`config.mk`:
```
export PLATFORM = ihp-sg13g2
export DESIGN_NAME = snake_engine
export DESIGN_NICKNAME = d
export VERILOG_FILES = /design/src/rtl/snake_pkg.sv /design/src/rtl/snake_dir_ctrl.sv /design/src/rtl/snake_engine.sv
export SDC_FILE = /design/constraint.sdc
export NUM_CORES = 1
export LEC_CHECK = 0
export BUFFER_PORTS_ARGS = -buffer_cell sg13g2_buf_2
export CAP_MARGIN = 20
export CORE_MARGIN = 22
export CORE_UTILIZATION = 38
export CTS_BUF_LIST = sg13g2_buf_8
export DETAILED_ROUTE_END_ITERATION = 8
export PLACE_DENSITY = 0.57
export SLEW_MARGIN = 20
export SYNTH_ARGS = -nofsm -noshare
export SYNTH_HDL_FRONTEND = slang
export SYNTH_SLANG_ARGS = --single-unit
```
`constraint.sdc`:
```
create_clock -name clk -period 2.53 [get_ports clk]
set_clock_uncertainty 0.05 [all_clocks]
set_input_delay 0.3795 -clock clk [delete_from_list [all_inputs] [get_ports clk]]
set_output_delay 0.3795 -clock clk [all_outputs]
set_load 0.01 [all_outputs]
```
`src/rtl/snake_pkg.sv`:
```
// Shared types and helpers for the snake game-state core.
// Covers the direction encoding, FSM states, grid defaults and the reset layout helper.
package snake_pkg;

   typedef enum logic [1:0] {
      DIR_UP    = 2'd0,
      DIR_DOWN  = 2'd1,
      DIR_LEFT  = 2'd2,
      DIR_RIGHT = 2'd3
   } dir_t;

   typedef enum logic [1:0] {
      ST_IDLE = 2'd0,
      ST_RUN  = 2'd1,
      ST_DEAD = 2'd2
   } state_t;

   localparam int GRID_W_DEF = 32;
   localparam int GRID_H_DEF = 24;

   function automatic dir_t opposite(input dir_t d);
      case (d)
         DIR_UP:   return DIR_DOWN;
         DIR_DOWN: return DIR_UP;
         DIR_LEFT: return DIR_RIGHT;
         default:  return DIR_LEFT;
      endcase
   endfunction

   // Reset layout: a horizontal run leftwards from the grid centre; segments
   // beyond the initial length pile up on the initial tail cell.
   function automatic int init_seg_x(input int grid_w, input int init_len, input int i);
      return grid_w / 2 - ((i < init_len - 1) ? i : init_len - 1);
   endfunction

endpackage

```
`src/rtl/snake_dir_ctrl.sv`:
```
// Direction request logic: button priority, reversal filter, and the pend/dir registers.
// dir only changes on a committed move, so reversal is judged against the real heading.
module snake_dir_ctrl
   import snake_pkg::*;
(
   input  logic       clk,
   input  logic       rst,
   input  logic       sample_en,
   input  logic       update_en,
   input  logic       btn_up,
   input  logic       btn_down,
   input  logic       btn_left,
   input  logic       btn_right,
   output logic [1:0] pend,
   output logic [1:0] dir,
   output logic       accept
);

   dir_t req;
   logic any_btn;

   always_comb begin
      req     = DIR_RIGHT;
      any_btn = btn_up | btn_down | btn_left | btn_right;
      if (btn_up)
         req = DIR_UP;
      else if (btn_down)
         req = DIR_DOWN;
      else if (btn_left)
         req = DIR_LEFT;
      accept = sample_en && any_btn && (req != opposite(dir_t'(dir)));
   end

   always_ff @(posedge clk) begin
      if (rst) begin
         pend <= DIR_RIGHT;
         dir  <= DIR_RIGHT;
      end else begin
         if (update_en)
            dir <= pend;
         if (accept)
            pend <= req;
      end
   end

endmodule

```
`src/rtl/snake_engine.sv`:
```
// Snake game-state core: body shift register, move/collision logic and game FSM.
// Occupancy queries are combinational so the renderer and food generator see the live body.
//
//   state   | meaning
//   --------+----------------------------------------------------
//   ST_IDLE | reset layout shown, waiting for a non-reversing press
//   ST_RUN  | snake advances one cell per update tick
//   ST_DEAD | wall or self collision seen; frozen until rst
module snake_engine
   import snake_pkg::*;
#(
   parameter int GRID_W   = GRID_W_DEF,
   parameter int GRID_H   = GRID_H_DEF,
   parameter int X_W      = 5,
   parameter int Y_W      = 5,
   parameter int MAX_LEN  = 16,
   parameter int INIT_LEN = 3,
   parameter int L_W      = 5
) (
   input  logic           clk,
   input  logic           rst,
   input  logic           update,
   input  logic           btn_up,
   input  logic           btn_down,
   input  logic           btn_left,
   input  logic           btn_right,
   input  logic [X_W-1:0] food_x,
   input  logic [Y_W-1:0] food_y,
   input  logic           food_valid,
   input  logic [X_W-1:0] query_x,
   input  logic [Y_W-1:0] query_y,
   output logic           query_body,
   output logic           query_head,
   output logic [X_W-1:0] head_x,
   output logic [Y_W-1:0] head_y,
   output logic [L_W-1:0] length,
   output logic           ate,
   output logic           running,
   output logic           game_over
);

   state_t         state;
   logic [X_W-1:0] seg_x [MAX_LEN];
   logic [Y_W-1:0] seg_y [MAX_LEN];
   logic [1:0]     pend;
   logic [1:0]     dir;
   logic           accept;
   logic [X_W-1:0] nh_x;
   logic [Y_W-1:0] nh_y;
   logic           wall_hit;
   logic           grow;
   logic           self_hit;
   logic           collide;

   snake_dir_ctrl u_dir_ctrl (
      .clk       (clk),
      .rst       (rst),
      .sample_en (state != ST_DEAD),
      .update_en (update && (state == ST_RUN) && !collide),
      .btn_up    (btn_up),
      .btn_down  (btn_down),
      .btn_left  (btn_left),
      .btn_right (btn_right),
      .pend      (pend),
      .dir       (dir),
      .accept    (accept)
   );

   // nh wraps on a wall hit, but wall_hit forces a collision so it is never stored.
   always_comb begin
      nh_x     = seg_x[0];
      nh_y     = seg_y[0];
      wall_hit = 1'b0;
      case (pend)
         DIR_UP: begin
            wall_hit = (seg_y[0] == '0);
            nh_y     = seg_y[0] - Y_W'(1);
         end
         DIR_DOWN: begin
            wall_hit = (seg_y[0] == Y_W'(GRID_H - 1));
            nh_y     = seg_y[0] + Y_W'(1);
         end
         DIR_LEFT: begin
            wall_hit = (seg_x[0] == '0);
            nh_x     = seg_x[0] - X_W'(1);
         end
         default: begin
            wall_hit = (seg_x[0] == X_W'(GRID_W - 1));
            nh_x     = seg_x[0] + X_W'(1);
         end
      endcase
   end

   assign grow = food_valid && (nh_x == food_x) && (nh_y == food_y);

   // The tail cell only counts as occupied when growing, since otherwise it vacates this tick.
   always_comb begin
      self_hit = 1'b0;
      for (int i = 1; i < MAX_LEN; i++) begin
         if (((i + 1) < int'(length)) || (grow && ((i + 1) == int'(length)))) begin
            if ((seg_x[i] == nh_x) && (seg_y[i] == nh_y))
               self_hit = 1'b1;
         end
      end
   end

   assign collide = wall_hit | self_hit;

   always_comb begin
      query_body = 1'b0;
      for (int i = 0; i < MAX_LEN; i++) begin
         if ((i < int'(length)) && (seg_x[i] == query_x) && (seg_y[i] == query_y))
            query_body = 1'b1;
      end
   end

   assign query_head = (seg_x[0] == query_x) && (seg_y[0] == query_y);
   assign head_x     = seg_x[0];
   assign head_y     = seg_y[0];

   always_ff @(posedge clk) begin
      if (rst) begin
         state     <= ST_IDLE;
         length    <= L_W'(INIT_LEN);
         ate       <= 1'b0;
         running   <= 1'b0;
         game_over <= 1'b0;
         for (int i = 0; i < MAX_LEN; i++) begin
            seg_x[i] <= X_W'(init_seg_x(GRID_W, INIT_LEN, i));
            seg_y[i] <= Y_W'(GRID_H / 2);
         end
      end else begin
         ate <= 1'b0;
         case (state)
            ST_IDLE: begin
               if (accept) begin
                  state   <= ST_RUN;
                  running <= 1'b1;
               end
            end
            ST_RUN: begin
               if (update) begin
                  if (collide) begin
                     state     <= ST_DEAD;
                     running   <= 1'b0;
                     game_over <= 1'b1;
                  end else begin
                     for (int i = 1; i < MAX_LEN; i++) begin
                        seg_x[i] <= seg_x[i-1];
                        seg_y[i] <= seg_y[i-1];
                     end
                     seg_x[0] <= nh_x;
                     seg_y[0] <= nh_y;
                     if (grow) begin
                        ate <= 1'b1;
                        if (length != L_W'(MAX_LEN))
                           length <= length + L_W'(1);
                     end
                  end
               end
            end
            default: ;
         endcase
      end
   end

endmodule

```
# After elaboration in Yosys (flattened, before gate mapping)
# Memory sizes are Yosys's and may differ from the RTL's.
# Cells that the tools add are included.
# classes
n_addsub	5
magnitude_cmp	17
eq_ne	92
muxes	101
n_bitwise	39
n_reduce_logical	96
# op_table
operator	n
$eq A5 B5 Y1	64
$mux W5	32
$logic_and A1 B1 Y1	69
$mux W1	58
$eq A5 B5 Y1 const A	9
$lt A4 B5 Y1 const A	8
$or A1 B1 Y1	36
$eq A4 B5 Y1 const A	4
$lt A3 B5 Y1 const A	4
$pmux W5 S2	2
$add A5 B1 Y5 const B	3
$logic_or A1 B1 Y1	15
$eq A3 B5 Y1 const A	2
$eq A5 B5 Y1 const B	2
$logic_not A5 Y1	2
$lt A1 B5 Y1 const A	2
$lt A2 B5 Y1 const A	2
$mux W2	5
$sub A5 B1 Y5 const B	2
$ne A2 B2 Y1 const B	4
$eq A2 B1 Y1 const B	3
$logic_not A2 Y1	3
$pmux W2 S3	1
$lt A5 B5 Y1 const A	1
other kinds (14)	17
# totals
regBits	14
mem_bits_rw	160
input_bits	28
out_inout_bits	20
wordCells	359
mem_count	2
# mem_list
memory	depth	word_bits	rd	rd_clocked_by_memory_dff	write_ports	line_no	text
seg_x	16	5	16	0	16	snake_engine.sv:43	logic [X_W-1:0] seg_x [MAX_LEN];
seg_y	16	5	16	0	16	snake_engine.sv:44	logic [Y_W-1:0] seg_y [MAX_LEN];

# Depth between registers and ports, before layout
# Gate-level depths: netlist (run 1).
# logic_depth
depth_word	44
mapped_depth	21
ltp_nobuf	12

# Hierarchy
# A second synthesis (run 1) with hierarchy kept.
# hier_totals
cells_unflattened	1647
area_unflattened_um2	24718.9
# modules_own_cells
module	n_inst	cells_per_inst	area_per_inst_um2	seq_area_each_um2
snake_engine	1	1606	24123.8	8279.1
snake_dir_ctrl	1	41	595.1	196.0

# Worst setup path after synthesis (run 1)
# OpenSTA, ideal clock, no wires.
# synth_timing
path_kind	register -> register
startpoint	memory seg_y[0][0]
endpoint	register length[3]
arrival_time_ns	2.294
path_slack_ns	0.068
stages_incl_launch_ff	21
n_path_buf	8
period_less_slack_ns	2.462
cell_sequence	dfrbpq_1 -> buf_16 -> or4_1 -> buf_4 -> a21oi_2 -> buf_8 -> xnor2_1 -> buf_8 -> xnor2_1 -> nor4_1 -> nand4_1 -> a22oi_1 -> nor4_2 -> nand3_1 -> buf_4 -> nor4_2 -> buf_8 -> buf_16 -> buf_16 -> nand4_1 -> mux2_1
# synth_lines
element	line_no	text
start: declaration	snake_engine.sv:44	
end signal: assignment	snake_engine.sv:124	length <= L_W'(INIT_LEN);
end signal: assignment	snake_engine.sv:157	length <= length + L_W'(1);
end: declaration	snake_engine.sv:36	output logic [L_W-1:0] length,

# Final worst setup path (run 1)
# layout_timing
startpoint	register u_dir_ctrl.pend[0]
endpoint	register length[4]
# layout_via
elab_chain_cells	40
elab_cells_between_ends	119
# layout_lines
element	line_no	text
start: declaration	snake_dir_ctrl.sv:14	output logic [1:0] pend,
start signal: assignment	snake_dir_ctrl.sv:42	pend <= req;
$eq A2 B1 Y1 or $logic_not A2 Y1 (tied branches)	snake_engine.sv:74	case (pend)
$reduce_or A2 Y1 (no line)	--	
$pmux W5 S2	snake_engine.sv:74	
$eq A5 B5 Y1	snake_engine.sv:94	assign grow = food_valid && (nh_x == food_x) && (nh_y == food_y);
$logic_and A1 B1 Y1 (2 in a row)	snake_engine.sv:94	
$logic_and A1 B1 Y1	snake_engine.sv:100	if (((i + 1) < int'(length)) || (grow && ((i + 1) == int'(length)))) begin
$logic_or A1 B1 Y1	snake_engine.sv:100	
$mux W1	snake_engine.sv:100	
[... 23 more ...]	--	
$mux W1	snake_engine.sv:100	
$mux W1	snake_engine.sv:101	if ((seg_x[i] == nh_x) && (seg_y[i] == nh_y))
$mux W1	snake_engine.sv:100	
$mux W1	snake_engine.sv:101	
$mux W1	snake_engine.sv:100	
$or A1 B1 Y1	snake_engine.sv:107	assign collide = wall_hit | self_hit;
$not A1 Y1 (no line)	--	
$reduce_and A5 Y1 (no line) *	--	
# Every way passes the cells marked *; elsewhere a longest branch is shown, timed or not.
# A chain may end at the register's enable or synchronous reset.

==> out/summary.txt, run 1 <==
Outcome = finished with violations
Failing checks = fanout limit, setup timing
Clock transition at path regs = 0.03 ns
CTS Buf Count = 49
Crit-path cells = buf_1, xor2_1, buf_4, buf_1, o21ai_1, and2_2, buf_2, xnor2_1, nor4_2, buf_2, nand4_1, o21ai_1, nor4_2, nand2_2, nor4_2, buf_8, buf_16, buf_1, and4_1, mux2_1
Top area cells in the synthesized netlist = dfrbpq_1 33%, xnor2_1 11%, xor2_1 7.1%
Final hold violations = 0
Worst IR Drop VDD = 6.01 mV
DRT Pass-1 Iters = 5
Syn Area/Cell = 14.6 sq um
Final worst slack = -0.155 ns
Synth Instances = 1,780
Starting Density = 0.382
Die area = 93,400 sq um
Synth top area share = 0.326
Slowest-stage cell, CP = dfrbpq_2
First-pass GRT wire length = 101 mm
# H-tree levels = 5
Fin. max-slew vios = 0
Chip Width = 306 um
Layout cell share with drive strength beyond 1 = 0.168
CP Data Required Time = 2.68 ns
# Taps = 0
GRT Util Overall = 0.0975
RSZ-0062 raised after global routing = yes
Critical path data arrival time = 2.84 ns
Filler Cell Count = 4,120
Lkg Pwr = 2490 nW
CTS Root Cell = buf_8
Slew @ Worst Pin = 0.336 ns
I/O Pins = 48
Ant diodes = 0
Detailed-route DRC error count = 0
Slew HR = 0.866
Drt total wl = 70.4 mm
DP Wirelength = 56.1 mm
Gr ovfl total = 0
MaxCap Viol Count = 0
Largest stage delay on the critical path = 0.21 ns
CP endpoint kind = flip-flop
Mapped Area = 26,000 sq um
Clock buffer depth = 3
Pwr Density = 233 nW/um^2
Fin crit share = 1.06
TNS Setup = -14.45 ns
Port Buffer Count = 47
Rows = 69
Worst hold slack = 0.283 ns
Layout area overhead = 20.4%
Post-route ant nets = 0
Max-fanout violation count = 1
CTS tree = done
Seq/Total Area, Yosys = 0.326
Largest net degree at the start of global routing = 17
Crit start category = flip-flop
Initial antenna violation count = 0
Worst-skew pair later-pin latency = 0.32 ns
Cell accounting for the most synthesized area = dfrbpq_1
Total power = 0.00731 W
Crit Path Category = flip-flop to flip-flop
Max Freq = 372 MHz
Synth Register Bits = 173
Nets = 2,166
Gpl congestion = 0.576
Multi-input logic area = 14,700 sq um
Die Ht = 306 um
WL/cell = 32.8 um
CORE AREA = 68,100 sq um
Hold WC Path Type = flip-flop to flip-flop
Vias after detailed routing = 13,300
Critical Path Fanout Max = 6
Post-layout min period = 2.69 ns
# clock sinks = 173
Synth cell types = 36
Initial DRC count = 987
Register area = 8490 sq um
Number of global-route vias before repair = 12,800
Yosys warnings = 1
Drt via density = 6.20
Final setup viols = 166
-- state kept, by name, summed over array words and instances, names as in the netlist --
register         count
u_dir_ctrl.dir       2
state                2
seg_y               80
game_over            1
u_dir_ctrl.pend      2
length               5
seg_x               80
ate                  1
-- placed cells by master (no fill, tap or decap), types with 41 or more instances in the layout --
cell      synthesis  final
buf_1           224    230
xnor2_1         205    205
tiehi             1    173
dfrbpq_1        173    167
xor2_1          127    127
buf_2            36    117
nand2_1         135    113
nand2b_1        107    107
buf_8            10     98
a21oi_1         109     87
or2_1            77     76
mux2_1           67     67
nand3_1          54     54
nor2_1           59     53
nand4_1          45     45
o21ai_1          41     41
-- layout make-up --
type	count	area share
inverters	26	0.00457
flip-flops and latches	173	0.271
tie cells	173	0.0401
repair buffers	443	0.175
clock inverters	13	0.00226
multi-input cells	1272	0.470
clock buffers	49	0.0369
-- cells in the mapped netlist, drive strengths merged --
cell type / instances
nor2b: 20
nor3: 45
a21o: 20
buf: 308
nand3: 54
inv: 26
and4: 11
nand3b: 6
xnor2: 205
a221oi: 17
nand2: 137
or2: 77
o21ai: 41
and2: 12
nand2b: 107
nand4: 45
tiehi: 1
or4: 6
nor4: 55
nor2: 62
or3: 15
and3: 8
a22oi: 21
mux2: 67
xor2: 127
dfrbpq: 173
a21oi: 114
-- logic make-up after synthesis --
kind of cell	count (synthesis)	share of synthesized area
other cells	1	0.000279
simple gates	660	0.235
compound gates	213	0.0831
xor+xnor	332	0.185
flops	173	0.326
mux	67	0.0467
buf+inv	334	0.124
-- routing by layer --
metal / global-route usage / vias up / wire [um]
Metal4: 0.00878 / 22 / 5600
Metal1: - / 6494 / -
Metal2: 0.234 / 6187 / 33800
Metal5: 0.00136 / - / 409
Metal3: 0.154 / 628 / 30600
-- power breakdown --
| group | total (W) | internal, W | switching (W) |
|---|---|---|---|
| sequential | 0.00362 | 0.00358 | 0.0000465 |
| combinational | 0.00135 | 0.000681 | 0.000670 |
| clock | 0.00233 | 0.00143 | 0.000894 |
| total | 0.00731 | 0.00569 | 0.00161 |
-- metrics by stage --
step	instances	cell area (sq um)	setup WS [ns]	utilization
floorplan	1952	27300	0.0680	-
detailed placement	2039	28000	-0.313	0.411
finish	2149	31300	-0.155	0.460
global placement	2039	28000	-0.302	0.411
CTS	2128	30600	-0.0993	0.449
global route	2149	31300	-0.259	0.460
-- path summary, 6_finish.rpt --
path / start / end / slack [ns] / depth (start not counted)
worst max-delay path: u_dir_ctrl.pend[0] / length[4] / -0.16 / 20
worst min-delay path: game_over / game_over / 0.28 / 2
worst max register to register: u_dir_ctrl.pend[0] / length[4] / -0.16 / 20
worst min register to register: game_over / game_over / 0.28 / 2
-- worst max-delay path: cells and delay by family (launching register included) --
family          cells  cell delay [ns]
simple gates        7             0.91
buf+inv             8             0.77
compound gates      2             0.26
flops               1             0.21
xor+xnor            2             0.20
mux                 1             0.16
-- repair_timing --
action                     4_1_cts  5_1_grt
setup buffers                   31       27
hold buffers                     0        0
pin swaps                       44       76
resized for setup              130       77
setup endpoints to repair      171      173
Note: power is estimated with default switching activity, not from simulation.
==> run 2, diff against run 1 <==
--- a/config.mk
+++ b/config.mk
@@ -7,6 +7,7 @@
 export LEC_CHECK = 0
 export BUFFER_PORTS_ARGS = -buffer_cell sg13g2_buf_2
 export CAP_MARGIN = 20
+export CORE_ASPECT_RATIO = 0.5
 export CORE_MARGIN = 22
 export CORE_UTILIZATION = 38
 export CTS_BUF_LIST = sg13g2_buf_8
==> run 2 against run 1 <==
Critical path type unchanged. Critical endpoint is now seg_x[4][1]. Setup slack improved by 0.0036 ns. Global-route usage decreased by 0.37 points. The flow still finishes with violations (fanout limit, setup timing). Count of clock-buffer cells in the layout unchanged. Die area increased by 1.5%. Highest routed layer unchanged. Sequential share of layout area decreased by 0.097 points. Maximum frequency increased by 0.13%.
==> out/summary.txt, run 2 (synthesis results as in run 1) <==
Outcome = finished with violations
Failing checks = fanout limit, setup timing
Starting Density = 0.388
Critical path data arrival time = 2.83 ns
# clock sinks = 173
Crit start category = flip-flop
Gpl congestion = 0.538
CTS Root Cell = buf_8
Metal3 wire length = 33.2 mm
Routed wl Metal4 = 2.40 mm
Nets = 2,168
Fin crit share = 1.06
Number of global-route vias before repair = 12,600
R2r worst-path depth = 20
Crit-path cells = buf_2, and4_1, o21ai_1, buf_2, nand3b_1, nand4_1, buf_2, buf_1, nor2_1, a21o_1, and4_2, nor4_2, nand3_1, nor4_2, buf_2, buf_8, buf_4, buf_1, nand2b_1, nand3_1
Die Ht = 229 um
WL/cell = 32.3 um
Core Util, Final = 0.469
Slew @ Worst Pin = 0.346 ns
CP Data Required Time = 2.67 ns
Layout cell share with drive strength beyond 1 = 0.168
CTS tree = done
Clock transition at path regs = 0.04 ns
Placed Area = 28,200 sq um
# H-tree levels = 5
Final worst slack = -0.152 ns
Critical path origin = u_dir_ctrl.pend[0]
CTS Buf Count = 49
Min-Delay Path Depth = 2
Chip Width = 414 um
Rows = 48
Largest regs = seg_x (80), seg_y (80), length (5)
CP most frequent cell = buf_2
Detailed-route DRC error count = 0
I/O Pins = 48
Hold Startpoint = game_over
Final hold violations = 0
Slew HR = 0.862
Most frequent cells in the layout = 228 x buf_1, 205 x xnor2_1, 173 x tiehi, 167 x dfrbpq_1, 127 x xor2_1
# Taps = 0
Post-route ant nets = 0
Finished Cell Area = 31,400 sq um
Placement Setup Slack = -0.342 ns
Initial DRC count = 779
Initial antenna violation count = 0
Port Buffer Count = 47
First-pass GRT wire length = 98.7 mm
Slowest-stage cell, CP = dfrbpq_2
R2r startpoint = u_dir_ctrl.pend[0]
DRT Pass-1 Iters = 5
Metal2 wire length = 33.2 mm
Worst IR Drop VDD = 3.59 mV
DP Wirelength = 56.2 mm
Hold Buf Count CTS = 0
Drt via density = 5.94
CORE AREA = 67,100 sq um
TNS Setup = -12.86 ns
Ant diodes = 0
Pwr Density = 233 nW/um^2
Final setup viols = 161
Drt total wl = 69.4 mm
GRT Util Overall = 0.0938
Largest net degree at the start of global routing = 17
Crit Path Category = flip-flop to flip-flop
Vias after detailed routing = 12,800
Clock buffer depth = 3
Max Freq = 373 MHz
Critical Path Fanout Max = 8
Most common cell after layout, fill and taps aside = buf_1
Lkg Pwr = 2410 nW
Post-layout min period = 2.68 ns
Gr ovfl total = 0
Max-fanout violation count = 1
Fin. max-slew vios = 0
Layout area overhead = 20.9%
RSZ-0062 raised after global routing = yes
Die area = 94,800 sq um
CP endpoint kind = flip-flop
MaxCap Viol Count = 0
Filler Cell Count = 4,085
Hold WC Path Type = flip-flop to flip-flop
Largest stage delay on the critical path = 0.21 ns
Worst-skew pair later-pin latency = 0.33 ns
[run 2: cell count changes in the layout (fill, tap and decap cells not counted), sizes merged]
cell / delta
buf: +2
[run 2: final timing paths]
kind	end	slack, ns
hold reg to reg	game_over	0.25
setup / recovery	seg_x[4][1]	-0.15
setup reg to reg	seg_x[4][1]	-0.15
hold / removal	game_over	0.25
[run 2: critical path: cells and delay by family (launching register included)]
family / cells / cell delay [ns]
compound gates: 2 / 0.30
simple gates: 10 / 1.06
flops: 1 / 0.21
buf+inv: 8 / 0.91
[run 2: per-layer routing]
| metal | track usage | up-vias | part of all wire |
|---|---|---|---|
| Metal5 | 0.000783 | - | 0.0085 |
| Metal1 | - | 6503 | - |
| Metal3 | 0.167 | 400 | 0.48 |
| Metal4 | 0.000499 | 38 | 0.035 |
| Metal2 | 0.211 | 5840 | 0.48 |
[run 2: timing repair]
item,CTS,global route
endpoints found under the setup margin,171,173
setup buffers,20,31
pin swaps,34,87
gates resized for setup,74,133
[run 2: power by group]
part	switching, W	total [W]	internal (W)
clock	0.000893	0.00233	0.00143
sequential	0.0000437	0.00362	0.00358
combinational	0.000675	0.00138	0.000701
total	0.00161	0.00733	0.00571
[run 2: area by class of cell]
class / instances / area [sq um] / share of cell area
timing repair buffer: 445 / 5630 / 0.179
clock buffer: 49 / 1160 / 0.0368
tie: 173 / 1260 / 0.0399
clock inverter: 13 / 70.8 / 0.00225
multi-input combinational: 1272 / 14700 / 0.468
sequential: 173 / 8490 / 0.270
inverter: 26 / 143 / 0.00456
[run 2: through the flow]
step	hold slack, ns	cells	total power [W]
floorplan	0.245	1952	0.00440
CTS	0.228	2127	0.00718
finish	0.248	2151	0.00733
detailed placement	0.242	2045	0.00479
global placement	0.237	2044	0.00478
global route	0.213	2151	0.00757
==> run 3, diff against run 2 <==
--- a/config.mk
+++ b/config.mk
@@ -5,6 +5,7 @@
 export SDC_FILE = /design/constraint.sdc
 export NUM_CORES = 1
 export LEC_CHECK = 0
+export ABC_AREA = 1
 export BUFFER_PORTS_ARGS = -buffer_cell sg13g2_buf_2
 export CAP_MARGIN = 20
 export CORE_ASPECT_RATIO = 0.5
@@ -12,7 +13,7 @@
 export CORE_UTILIZATION = 38
 export CTS_BUF_LIST = sg13g2_buf_8
 export DETAILED_ROUTE_END_ITERATION = 8
-export PLACE_DENSITY = 0.57
+export PLACE_DENSITY = 0.58
 export SLEW_MARGIN = 20
 export SYNTH_ARGS = -nofsm -noshare
 export SYNTH_HDL_FRONTEND = slang
==> run 3 against run 2 <==
The flow still finishes with violations (fanout limit, setup timing). Critical path depth rose by 8. Routed wire length up 5.7%. Clock power about the same. Maximum frequency shrank 2.5%. Total power increased by 2.7%. Highest routed layer unchanged.
==> out/summary.txt, run 3 <==
Outcome = finished with violations
Failing checks = fanout limit, setup timing
Seq/Total Area, Yosys = 0.339
Lkg Pwr = 2230 nW
Pwr Density = 234 nW/um^2
Crit start category = flip-flop
Synth top area share = 0.339
Initial antenna violation count = 0
Largest family of logic cells by synthesized area = simple AND/OR/NAND/NOR gates
Max Freq = 364 MHz
Fin crit share = 1.09
Post-synthesis simple-gate area fraction = 0.241
Gr ovfl total = 0
Placement Setup Slack = -0.719 ns
Sequential Power Share = 0.479
Worst IR Drop VDD = 7.05 mV
Nets = 2,353
Layout cell share with drive strength beyond 1 = 0.247
Layout area overhead = 28.4%
Cell accounting for the most synthesized area = dfrbpq_1
Critical Path Fanout Max = 8
Vias after detailed routing = 13,600
Slowest-stage cell, CP = dfrbpq_2
Xor and xnor area share after synthesis = 0.131
Gpl congestion = 0.544
Most frequent cells in the layout = 250 x buf_1, 212 x nand2_1, 196 x inv_1, 173 x tiehi, 170 x dfrbpq_1
Sw power = 0.00175 W
Top area cells in the synthesized netlist = dfrbpq_1 34%, xnor2_1 9.8%, nand2_1 8.1%
Post-route ant nets = 0
DRT Pass-1 Iters = 4
Reg-to-reg setup timing slack = -0.22 ns
Worst hold slack = 0.207 ns
Comb power frac = 0.212
Post-synthesis mux area share = 0
Critical path data arrival time = 2.88 ns
DP Wirelength = 57.5 mm
Max-fanout violation count = 1
GRT Util Overall = 0.102
Switching Fraction = 0.232
Slew HR = 0.847
Number of global-route vias before repair = 13,700
Worst r2r dst = seg_x[0][0]
Slew @ Worst Pin = 0.383 ns
Port Buffer Count = 47
CP Data Required Time = 2.66 ns
Clock buffer depth = 3
Clock power share = 0.309
Initial DRC count = 902
CTS tree = done
Internal power = 0.00578 W
Largest regs = seg_x (80), seg_y (80), length (5)
Core Util, Final = 0.499
Syn Area/Cell = 13.8 sq um
Hold WC Path Type = input pin to flip-flop
Crit Path Category = flip-flop to flip-flop
I/O Pins = 48
Most common cell after layout, fill and taps aside = buf_1
Post-layout min period = 2.75 ns
Hold Startpoint = rst
Sink of the worst hold path = game_over
Synth Instances = 1,814
Compound-Gate Fraction of Synth Area = 0.127
Hold Buf Count CTS = 0
Fin. max-slew vios = 0
R2r worst-path depth = 28
Min-Delay Path Depth = 2
Rows = 47
Final hold violations = 0
Chip Width = 407 um
Top FF cell, synth = dfrbpq_1
Die Ht = 225 um
Filler Cell Count = 3,845
Most frequent cell after synthesis = nand2_1
Synth Register Bits = 173
Ant diodes = 0
Clock transition at path regs = 0.03 ns
First-pass GRT wire length = 105 mm
Commonest cells in the netlist = 280 x nand2_1, 186 x inv_1, 179 x nor2_1, 173 x dfrbpq_1, 169 x xnor2_1
Worst-skew pair later-pin latency = 0.33 ns
Yosys warnings = 1
CP endpoint kind = flip-flop
Detailed-route DRC error count = 0
# clock sinks = 173
CORE AREA = 64,400 sq um
WL/cell = 31.4 um
Final setup viols = 171
Largest net degree at the start of global routing = 17
# H-tree levels = 5
Final worst slack = -0.219 ns
Die area = 91,700 sq um
Total power = 0.00753 W
Starting Density = 0.388
Drt total wl = 73.4 mm
Mapped Area = 25,000 sq um
R2r startpoint = u_dir_ctrl.pend[0]
RSZ-0062 raised after global routing = yes
MaxCap Viol Count = 0
# Taps = 0
Largest stage delay on the critical path = 0.21 ns
CTS Root Cell = buf_8
Drt via density = 5.84
CTS Buf Count = 49
Synth cell types = 34
-- run 3: how the worst max path moves through the flow --
stage                             from      endpoint  slack [ns]  depth (start not counted)
finish              u_dir_ctrl.pend[0]   seg_x[0][0]       -0.22                         28
global route        u_dir_ctrl.pend[0]   seg_x[0][2]       -0.38                         26
CTS                 u_dir_ctrl.pend[0]   seg_x[0][0]       -0.13                         26
detailed placement  u_dir_ctrl.pend[0]  seg_x[12][0]       -0.72                         27
global placement    u_dir_ctrl.pend[0]  seg_y[1][11]       -0.39                         25
floorplan           u_dir_ctrl.pend[0]  seg_y[0][33]        0.19                         28
-- run 3: cells by family after synthesis --
logic type      Yosys count
simple gates            734
buf+inv                 390
compound gates          291
xor+xnor                225
flops                   173
other cells               1
-- run 3: worst max-delay path, delay by kind of cell (launching register included) --
kind / cells / cell delay (ns)
AO/OA/AOI/OAI: 2 / 0.25
buffers and inverters: 10 / 0.83
flip-flops: 1 / 0.21
AND/OR/NAND/NOR: 16 / 1.24
-- run 3: power groups by stage --
| stage | clock network (W) | registers [W] | logic [W] |
|---|---|---|---|
| global placement | 0 | 0.00363 | 0.00126 |
| global route | 0.00245 | 0.00360 | 0.00169 |
| floorplan | 0 | 0.00361 | 0.000813 |
| detailed placement | 0 | 0.00363 | 0.00127 |
| finish | 0.00233 | 0.00360 | 0.00159 |
| CTS | 0.00234 | 0.00360 | 0.00145 |
-- run 3: cell type report --
type / instances / area (sq um) / share of cell area
Clock buffer: 49 / 1160 / 0.0360
Clock inverter: 13 / 70.8 / 0.00220
Inverter: 195 / 1140 / 0.0354
Multi-Input combinational cell: 1250 / 13200 / 0.411
Sequential cell: 173 / 8480 / 0.264
Tie cell: 173 / 1260 / 0.0391
Timing Repair Buffer: 483 / 6810 / 0.212
-- run 3: what timing repair did --
action,CTS,global route
pin swaps,43,51
setup buffers,49,33
gates resized for setup,255,107
cloned,0,0
endpoints found under the setup margin,172,172
-- run 3: stage by stage --
| step | cell area (sq um) | cells | TNS (ns) |
|---|---|---|---|
| after global routing | 32100 | 2336 | -54.17 |
| after global placement | 27600 | 2199 | -52.22 |
| after floorplan | 26300 | 1986 | 0 |
| after detailed placement | 27600 | 2202 | -65.67 |
| final | 32100 | 2336 | -27.50 |
| after CTS | 31000 | 2309 | -11.09 |
-- run 3: per-layer routing --
metal | track usage | routed length (um) | vias to the layer above
Metal5 | 0.00144 | 358 | -
Metal1 | - | - | 6796
Metal2 | 0.225 | 33700 | 6290
Metal3 | 0.183 | 35200 | 538
Metal4 | 0.00341 | 4190 | 18
